### src/rtl/ds_sample_scheduler_if.sv
// Sample stream into the scheduler: valid/ready push handshake.
// The producer (host side) uses the master modport, and the scheduler uses the slave modport.
interface ds_sample_scheduler_if #(
  parameter int DATA_BITS = 16
);
  logic [DATA_BITS-1:0] in_data;
  logic                 in_valid;
  logic                 in_ready;

  modport master (output in_data, output in_valid, input in_ready);
  modport slave  (input in_data, input in_valid, output in_ready);
endinterface

### src/rtl/ds_sample_scheduler.sv
// Sample scheduler for the delta-sigma PW modulator.
// Queues host samples in a small circular FIFO and waits until the FIFO is primed.
// It then hands one sample to the modulator every (rate+1) pulses.
// On underflow it holds the last value.
// When playback is stopped it ramps the output back to midscale so the output does not pop.
module ds_sample_scheduler #(
  parameter int                     SAMPLE_BITS = 16,
  parameter int                     DEPTH_LOG2  = 2,
  parameter int                     RATE_BITS   = 8,
  parameter int                     PRIME_LEVEL = 2,
  parameter logic [SAMPLE_BITS-1:0] RAMP_STEP   = 16'h0040
) (
  input  logic                   clk,
  input  logic                   reset,
  input  logic                   enable,
  input  logic [RATE_BITS-1:0]   rate,
  input  logic                   flush,
  ds_sample_scheduler_if.slave   in_if,
  input  logic                   pulse_done,
  input  logic                   clear_flags,
  output logic [SAMPLE_BITS-1:0] u_out,
  output logic                   u_update,
  output logic                   underflow,
  output logic [DEPTH_LOG2:0]    fill_level,
  output logic [1:0]             state
);

  localparam int                     DEPTH     = 1 << DEPTH_LOG2;
  localparam int                     LVL_BITS  = DEPTH_LOG2 + 1;
  localparam logic [LVL_BITS-1:0]    DEPTH_LVL = LVL_BITS'(DEPTH);
  localparam logic [LVL_BITS-1:0]    PRIME_LVL = LVL_BITS'(PRIME_LEVEL);
  localparam logic [LVL_BITS-1:0]    LVL_ZERO  = LVL_BITS'(0);
  localparam logic [LVL_BITS-1:0]    LVL_ONE   = LVL_BITS'(1);
  localparam logic [DEPTH_LOG2-1:0]  PTR_ZERO  = DEPTH_LOG2'(0);
  localparam logic [DEPTH_LOG2-1:0]  PTR_ONE   = DEPTH_LOG2'(1);
  localparam logic [RATE_BITS-1:0]   CNT_ZERO  = RATE_BITS'(0);
  localparam logic [RATE_BITS-1:0]   CNT_ONE   = RATE_BITS'(1);
  localparam logic [SAMPLE_BITS-1:0] MID       = {1'b1, {(SAMPLE_BITS-1){1'b0}}};

  typedef enum logic [1:0] {
    ST_IDLE = 2'd0,
    ST_RUN  = 2'd1,
    ST_RAMP = 2'd2
  } state_t;

  state_t                  state_r;
  logic [SAMPLE_BITS-1:0]  u_out_r;
  logic                    u_update_r;
  logic                    underflow_r;
  logic [RATE_BITS-1:0]    tick_cnt_r;
  logic [SAMPLE_BITS-1:0]  mem_r [DEPTH];
  logic [DEPTH_LOG2-1:0]   wr_ptr_r;
  logic [DEPTH_LOG2-1:0]   rd_ptr_r;
  logic [LVL_BITS-1:0]     level_r;

  logic                    ready_s;
  logic                    push_s;
  logic                    pop_s;
  logic                    tick_s;
  logic                    underflow_set_s;
  logic signed [SAMPLE_BITS:0] diff_s;
  logic [SAMPLE_BITS:0]    dist_s;
  logic                    near_mid_s;
  logic [SAMPLE_BITS-1:0]  ramp_val_s;
  logic [SAMPLE_BITS-1:0]  head_s;

  // Ready comes from the registered level, so it has no combinational path from in_valid.
  assign ready_s         = (level_r != DEPTH_LVL);
  assign in_if.in_ready  = ready_s;
  assign u_out           = u_out_r;
  assign u_update        = u_update_r;
  assign underflow       = underflow_r;
  assign fill_level      = level_r;
  assign state           = state_r;
  assign head_s          = mem_r[rd_ptr_r];

  // A sample tick is the pulse that ends a rate period. A flush in the same cycle blocks the push and the pop.
  always_comb begin
    tick_s          = (state_r != ST_IDLE) && pulse_done && (tick_cnt_r == CNT_ZERO);
    push_s          = in_if.in_valid && ready_s && !flush;
    pop_s           = (state_r == ST_RUN) && enable && tick_s && (level_r != LVL_ZERO) && !flush;
    underflow_set_s = (state_r == ST_RUN) && enable && tick_s && (level_r == LVL_ZERO);
  end

  // Distance from midscale with one extra bit, so the ramp step never wraps past MID.
  always_comb begin
    diff_s = $signed({1'b0, u_out_r}) - $signed({1'b0, MID});
    if (diff_s[SAMPLE_BITS]) begin
      dist_s     = unsigned'(-diff_s);
      ramp_val_s = u_out_r + RAMP_STEP;
    end else begin
      dist_s     = unsigned'(diff_s);
      ramp_val_s = u_out_r - RAMP_STEP;
    end
    near_mid_s = (dist_s <= {1'b0, RAMP_STEP});
  end

  // FIFO storage. Entries outside the head and tail are don't-care, so the storage is not reset.
  always_ff @(posedge clk) begin
    if (push_s) begin
      mem_r[wr_ptr_r] <= in_if.in_data;
    end
  end

  // FIFO pointers and fill level. A push and a pop in the same cycle leave the level unchanged.
  always_ff @(posedge clk) begin
    if (reset || flush) begin
      wr_ptr_r <= PTR_ZERO;
      rd_ptr_r <= PTR_ZERO;
      level_r  <= LVL_ZERO;
    end else begin
      if (push_s) begin
        wr_ptr_r <= wr_ptr_r + PTR_ONE;
      end
      if (pop_s) begin
        rd_ptr_r <= rd_ptr_r + PTR_ONE;
      end
      case ({push_s, pop_s})
        2'b10:   level_r <= level_r + LVL_ONE;
        2'b01:   level_r <= level_r - LVL_ONE;
        default: level_r <= level_r;
      endcase
    end
  end

  // Playback state machine, rate divider, sticky underflow and registered modulator outputs.
  always_ff @(posedge clk) begin
    if (reset) begin
      state_r     <= ST_IDLE;
      u_out_r     <= MID;
      u_update_r  <= 1'b0;
      underflow_r <= 1'b0;
      tick_cnt_r  <= CNT_ZERO;
    end else begin
      u_update_r <= 1'b0;

      // The rate is sampled only at reload, so a rate change takes effect at the next period.
      if (state_r == ST_IDLE) begin
        tick_cnt_r <= CNT_ZERO;
      end else if (pulse_done) begin
        tick_cnt_r <= (tick_cnt_r == CNT_ZERO) ? rate : (tick_cnt_r - CNT_ONE);
      end

      if (underflow_set_s) begin
        underflow_r <= 1'b1;
      end else if (clear_flags) begin
        underflow_r <= 1'b0;
      end

      case (state_r)
        ST_IDLE: begin
          u_out_r <= MID;
          if (enable && (level_r >= PRIME_LVL)) begin
            state_r <= ST_RUN;
          end
        end
        ST_RUN: begin
          if (!enable) begin
            state_r <= ST_RAMP;
          end else if (pop_s) begin
            u_out_r    <= head_s;
            u_update_r <= 1'b1;
          end
        end
        ST_RAMP: begin
          if (tick_s) begin
            if (near_mid_s) begin
              u_out_r    <= MID;
              u_update_r <= (u_out_r != MID);
              state_r    <= ST_IDLE;
            end else begin
              u_out_r    <= ramp_val_s;
              u_update_r <= 1'b1;
            end
          end
        end
        default: begin
          state_r <= ST_IDLE;
          u_out_r <= MID;
        end
      endcase
    end
  end

endmodule

### src/flat_wrapper.sv
// flat-port wrapper written by rule: the top's interface ports become plain ports
module ds_sample_scheduler_flat 
#(
  parameter int                     SAMPLE_BITS = 16,
  parameter int                     DEPTH_LOG2  = 2,
  parameter int                     RATE_BITS   = 8,
  parameter int                     PRIME_LEVEL = 2,
  parameter logic [SAMPLE_BITS-1:0] RAMP_STEP   = 16'h0040
)
  (clk, reset, enable, rate, flush, pulse_done, clear_flags, u_out, u_update, underflow, fill_level, state, in_if_in_data, in_if_in_valid, in_if_in_ready);
  ds_sample_scheduler_if #(.DATA_BITS(16)) in_if_i ();
  input  logic clk;
  input  logic reset;
  input  logic enable;
  input  logic [RATE_BITS-1:0] rate;
  input  logic flush;
  input  logic pulse_done;
  input  logic clear_flags;
  output logic [SAMPLE_BITS-1:0] u_out;
  output logic u_update;
  output logic underflow;
  output logic [DEPTH_LOG2:0] fill_level;
  output logic [1:0] state;
  input wire logic [$bits(in_if_i.in_data)-1:0] in_if_in_data;
  input wire logic [$bits(in_if_i.in_valid)-1:0] in_if_in_valid;
  output wire logic [$bits(in_if_i.in_ready)-1:0] in_if_in_ready;
  assign in_if_i.in_data = in_if_in_data;
  assign in_if_i.in_valid = in_if_in_valid;
  assign in_if_in_ready = in_if_i.in_ready;
  ds_sample_scheduler #(.SAMPLE_BITS(SAMPLE_BITS), .DEPTH_LOG2(DEPTH_LOG2), .RATE_BITS(RATE_BITS), .PRIME_LEVEL(PRIME_LEVEL), .RAMP_STEP(RAMP_STEP)) u_core (.clk(clk), .reset(reset), .enable(enable), .rate(rate), .flush(flush), .in_if(in_if_i), .pulse_done(pulse_done), .clear_flags(clear_flags), .u_out(u_out), .u_update(u_update), .underflow(underflow), .fill_level(fill_level), .state(state));
endmodule
### config.mk
export PLATFORM = asap7
export DESIGN_NAME = ds_sample_scheduler_flat
export DESIGN_NICKNAME = d
export VERILOG_FILES = /design/src/rtl/ds_sample_scheduler_if.sv /design/src/rtl/ds_sample_scheduler.sv /design/src/flat_wrapper.sv
export SDC_FILE = /design/constraint.sdc
export NUM_CORES = 1
export LEC_CHECK = 0
export BUFFER_PORTS_ARGS = -buffer_cell BUFx2_ASAP7_75t_R
export CAP_MARGIN = 5
export CORE_UTILIZATION = 59
export CORNER = TC
export CTS_BUF_LIST = BUFx8_ASAP7_75t_R
export CTS_CLUSTER_SIZE = 10
export DETAILED_ROUTE_END_ITERATION = 8
export MAX_ROUTING_LAYER = M5
export PLACE_DENSITY = 0.9
export SLEW_MARGIN = 10
export SYNTH_ARGS = -nofsm -noshare
export SYNTH_HDL_FRONTEND = slang
export SYNTH_SLANG_ARGS = --single-unit
### constraint.sdc
# times in ps, capacitances in fF
create_clock -name clk -period 470 [get_ports clk]
set_clock_uncertainty 5 [all_clocks]
set_input_delay 70.5 -clock clk [delete_from_list [all_inputs] [get_ports clk]]
set_output_delay 70.5 -clock clk [all_outputs]
set_load 1 [all_outputs]
* After elaboration in Yosys (flattened, before gate mapping)
Memory sizes are Yosys's and may differ from the RTL's. A register that Yosys moved wholly into a read port is not among the register bits. Index checks and enable logic that the tools add are counted.
Storage, ports and cells: output and inout port bits 24, logic and storage cells 79, input port bits 31, memories kept 1, bits in writable memories 64, register bits 35
Memories:
- u_core.mem_r | depth 4, width 16, rd ports 1, clocked after memory_dff 1, wr ports 1, line ds_sample_scheduler.sv:51 | logic [SAMPLE_BITS-1:0] mem_r [DEPTH];
Cells by class: reduce and logical (&&, ||, !) cells 22, add/subtract/negate cells 9, muxes and demuxes 25, magnitude comparators 2, equality and inequality tests 12
Operator list (count):
- $mux 16 | 5
- $pmux 16 s2 | 1
- $le 17x7->1 const B | 1
- $mux 17 | 1
- $neg 17->17 | 1
- $sub 16x16->17 const B | 1
- $add 16x7->16 const B | 1
- $ne 16x16->1 const B | 1
- $sub 16x7->16 const B | 1
- $mux 2 | 6
- $logic_and 1x1->1 | 10
- $logic_not 8->1 | 1
- $mux 1 | 8
- $mux 8 | 1
- $sub 8x1->8 const B | 1
- $ne 2x1->1 const B | 3
- $ne 2x2->1 const B | 3
- $pmux 2 s3 | 1
- $pmux 3 s2 | 1
- $reduce_bool 2->1 | 3
- $add 2x1->2 const B | 2
- $eq 2x1->1 const B | 2
- $eq 2x2->1 const B | 2
- $reduce_and 4->1 | 1
- other kinds (12) | 12

* Depth between registers and ports, before layout
depth after elaboration 9, depth in mapped cells 10, mapped depth without buffers 9

* Worst setup path before layout
Ideal clock, no wire load.
kind reg2reg, from reg u_core.u_out_r[15], in the netlist u_core.u_out[15], to reg u_core.u_out_r[14], in the netlist u_core.u_out[14], period minus slack after synthesis 376.5 ps, data required time 444.9 ps, data arrival time 351.4 ps, library setup time 20.1 ps, stages on the path, launching flop included 11, buffers on the path 1, slack 93.5 ps, path through DFFHQNx1 INVx1 BUFx2 FAx1 OR4x1 OR3x1 OR3x1 AND2x2 XNOR2x2 AO21x1 OA211x2
On the way: longest elaborated chain between the ends 7, elaborated cells between the ends (all ways) 8, classes of those cells add/sub: 2; order compare: 1; mux: 5
Ends and longest elaborated chain:
- start: declaration | line ds_sample_scheduler.sv:47 | logic [SAMPLE_BITS-1:0] u_out_r;
- start signal: assignment | line ds_sample_scheduler.sv:161 | u_out_r <= head_s;
- start signal: assignment | line ds_sample_scheduler.sv:172 | u_out_r <= ramp_val_s;
- $sub 16x16->17 * | line ds_sample_scheduler.sv:87 | diff_s = $signed({1'b0, u_out_r}) - $signed({1'b0, MID});
- $neg 17->17 | line ds_sample_scheduler.sv:89 | dist_s = unsigned'(-diff_s);
- $mux 17 | line ds_sample_scheduler.sv:88 | if (diff_s[SAMPLE_BITS]) begin
- $le 17x7->1 | line ds_sample_scheduler.sv:95 | near_mid_s = (dist_s <= {1'b0, RAMP_STEP});
- $mux 16 * | line ds_sample_scheduler.sv:167 | if (near_mid_s) begin
- $mux 16 * | line ds_sample_scheduler.sv:166 | if (tick_s) begin
- $pmux 16 s2 * | line ds_sample_scheduler.sv:150 | case (state_r)
Every way passes the cells marked *; elsewhere a longest branch is shown, timed or not. The select of a mux whose other input is x is not followed. A chain may end at the register's enable or synchronous reset.

* Worst setup path after layout
from reg u_core.tick_cnt_r[6], to reg u_core.u_out_r[4], in the netlist u_core.u_out[4]
On the way: longest elaborated chain between the ends 7, elaborated cells between the ends (all ways) 8, classes of those cells eq/ne: 2; reduce/logical: 6
Ends and longest elaborated chain:
- start: declaration | line ds_sample_scheduler.sv:50 | logic [RATE_BITS-1:0] tick_cnt_r;
- start signal: assignment | line ds_sample_scheduler.sv:141 | tick_cnt_r <= (tick_cnt_r == CNT_ZERO) ? rate : (tick_cnt_r - CNT_ONE);
- $logic_not 8->1 * | line ds_sample_scheduler.sv:79 | tick_s = (state_r != ST_IDLE) && pulse_done && (tick_cnt_r == CNT_ZERO);
- $logic_and 1x1->1 * | line ds_sample_scheduler.sv:79
- $logic_and 1x1->1 (3 in series) | line ds_sample_scheduler.sv:81 | pop_s = (state_r == ST_RUN) && enable && tick_s && (level_r != LVL_ZERO) && !flush;
- $ne 2x1->1 (no line)
- $reduce_and 3->1 (no line) *
Every way passes the cells marked *; elsewhere a longest branch is shown, timed or not.

==> impl_metrics.json <==
{
  "power_switching_uw": 142,
  "via_count": 5241,
  "cap_violations": 0,
  "clock-sinks": 101,
  "worst_pin_slew_ps": 175,
  "routed.top_layer": "M5",
  "pin_count": 55,
  "worst-path-buf-inv": 1,
  "synth-seq-cells": 101,
  "ys_warn_count": 1,
  "critPathTopFamily": "simple AND/OR/NAND/NOR gates",
  "vias_per_cell": 7.15,
  "grt_max_degree": 33,
  "start_util_pct": 61.2,
  "p_comb_share_pct": 17.0,
  "hold_violations": 0,
  "dp_cells": 717,
  "power_uw": 572,
  "hpwl_um": 966,
  "syn_nets": 641,
  "synth_top_area_cell": "DFFHQNx1",
  "num_rows": 41,
  "cts_buffers": 9,
  "fin_util_pct": 66.3,
  "pwr-share-seq_pct": 54.1,
  "period_needed_ps": 390,
  "finalSetupTns_ps": 0,
  "internal_power_uw": 430,
  "rsz0062_at_grt": "false",
  "required_ps": 506,
  "post_cts_resized": 0,
  "outcome": "finished, final reports clean",
  "grt_util_all_layers_pct": 12.6,
  "finalSetupViolCount": 0,
  "cpMaxStageDelayCell": "DFFHQNx1",
  "wl_m2_um": 550,
  "grt_pass1_wl_um": 2270,
  "clock_path_buffers": 2,
  "arrival_ps": 426,
  "nets": 678,
  "synth_top_area_share_pct": 38.3,
  "first_iter_violations": 173,
  "drt-total-wl_um": 1380,
  "first_pass_iters": 4,
  "layout_common_cells": "AO21x1, DFFHQNx1, NOR2x1, BUFx2, INVx1",
  "p_per_area_nw_per_um2": 6870,
  "hp-class": "in -> reg",
  "synth_area_leaders": "DFFHQNx1, AO21x1, NOR2x1, AND2x2, OA21x2",
  "stdcell_count": 733,
  "die_w_um": 13.4,
  "endpoint_kind": "flip-flop",
  "start_kind": "flip-flop",
  "cts_tree": "built",
  "area_growth_pct": 8.37,
  "relSlewSlack_pct": 45.2,
  "grt_pass1_vias": 4986,
  "drive_gt1_share_pct": 33.8,
  "portBuffers": 54,
  "synth_cell_types": 34,
  "hold_buffers": 0,
  "ctsRootBufferMaster": "BUFx8",
  "die_area_um2": 180,
  "remaining_drc_errors": 0,
  "core_um2": 126,
  "wl_per_cell_um": 1.88,
  "ys_seq_area_share_pct": 38.3,
  "critical_path_class": "reg -> reg",
  "critical_path.max_stage_delay_ps": 78,
  "clock_latency_ps": 56,
  "switching_share_pct": 24.9,
  "wl_m3_um": 679,
  "grt.overflow.total": 0,
  "vdd_drop_max_mv": 2.72,
  "drv_slew": 0,
  "synthCells": 609,
  "m4_length_um": 111,
  "crit_chain": "NAND3x2, OR5x1, OR5x1, AO21x1, BUFx3, OR5x1, OAI21x1",
  "cts_setup_buffers": 0,
  "p_leak_uw": 0.0809,
  "syn-cell-area_um2": 76.8,
  "synth_area_per_cell_um2": 0.126,
  "layout_commonest_cell": "AO21x1",
  "period_share_pct": 82.9,
  "r2r_slack_ps": 80,
  "ant_nets": 0,
  "antennaDiodeCount": 0,
  "cp_common_cell": "OR5x1",
  "max_freq_mhz": 2570,
  "critPathMaxFanout": 27,
  "die_h_um": 13.4,
  "clk_pin_slew_worst_paths_ps": 19,
  "htreeDepth": 3,
  "p_clk_share_pct": 29.0,
  "finalWeightedCongestion": 0.570
}
## per-stage QoR
stage	worst slack [ps]	area, um2	hold slack (ps)
global route	73.0	83.3	27.2
CTS	80.7	83.3	28.3
floorplan	93.5	76.8	58.6
global placement	90.7	81.1	59.9
finish	80.2	83.3	28.7
detailed placement	82.8	81.1	60.4
## sequential cells by signal, summed over array words and instances, names as in the netlist, 2 cells and up, named ones only
signal,cells
u_core.mem_r,64
u_core.fill_level,3
u_core.rd_ptr_r,2
u_core.tick_cnt_r,8
u_core.state,2
u_core.u_out,16
u_core.wr_ptr_r,2
## synth_stat cells
cell type / number
NAND3x2: 1
INVx1: 40
AOI21x1: 7
OA31x2: 1
OR3x1: 12
AO22x1: 2
NAND2x1: 20
AND4x1: 14
AND5x1: 2
XNOR2x2: 12
AO21x1: 104
NOR2x1: 73
INVx2: 2
AO222x2: 1
AND3x1: 14
BUFx6f: 1
NOR3x1: 1
BUFx2: 36
BUFx3: 4
OR5x1: 10
AND2x2: 38
OA211x2: 23
NAND3x1: 1
FAx1: 1
OR2x2: 25
AO32x1: 2
XOR2x2: 6
OA21x2: 27
DFFHQNx1: 101
OAI21x1: 11
AO221x1: 2
OR4x1: 8
BUFx12f: 1
AOI211x1: 6
## kinds of logic after synthesis
logic type | synth area share, %
DFF | 38.3
and+or+nand+nor | 26.3
AOI/OAI and AO/OA | 24.6
buffers and inverters | 6.83
adders and majority gates | 0.266
xor gates and xnor gates | 3.76
## metal layers
metal,vias up,global-route usage (%)
M4,39,2.41
M1,2155,-
M2,2784,22.3
M6,0,-
M7,-,-
M5,0,2.86
M3,263,19.3
## path summary, 6_finish.rpt
| check | from | to | cells past startpoint |
|---|---|---|---|
| worst max-delay path | u_core.tick_cnt_r[6] | u_core.u_out[4] | 7 |
| worst min-delay path | enable | u_core.state[0] | 2 |
| worst max register to register | u_core.tick_cnt_r[6] | u_core.u_out[4] | 7 |
| worst min register to register | u_core.mem_r[3][12] | u_core.mem_r[3][12] | 2 |
## power by group through the flow
stage	clock network [uW]	registers [uW]	logic (uW)
floorplan	0	316	85.0
global placement	0	318	95.1
detailed placement	0	319	96.5
CTS	167	310	97.2
global route	174	310	101
finish	166	309	97.1
## layout make-up
| class | count | area [um2] |
|---|---|---|
| Clock buffer | 10 | 1.75 |
| Clock inverter | 6 | 0.452 |
| Fill cell | 660 | 42.3 |
| Inverter | 42 | 1.87 |
| Multi-Input combinational cell | 424 | 42.1 |
| Sequential cell | 101 | 29.5 |
| Tap cell | 82 | 2.39 |
| Timing Repair Buffer | 68 | 5.22 |
Power figures use the tool's default switching activity.
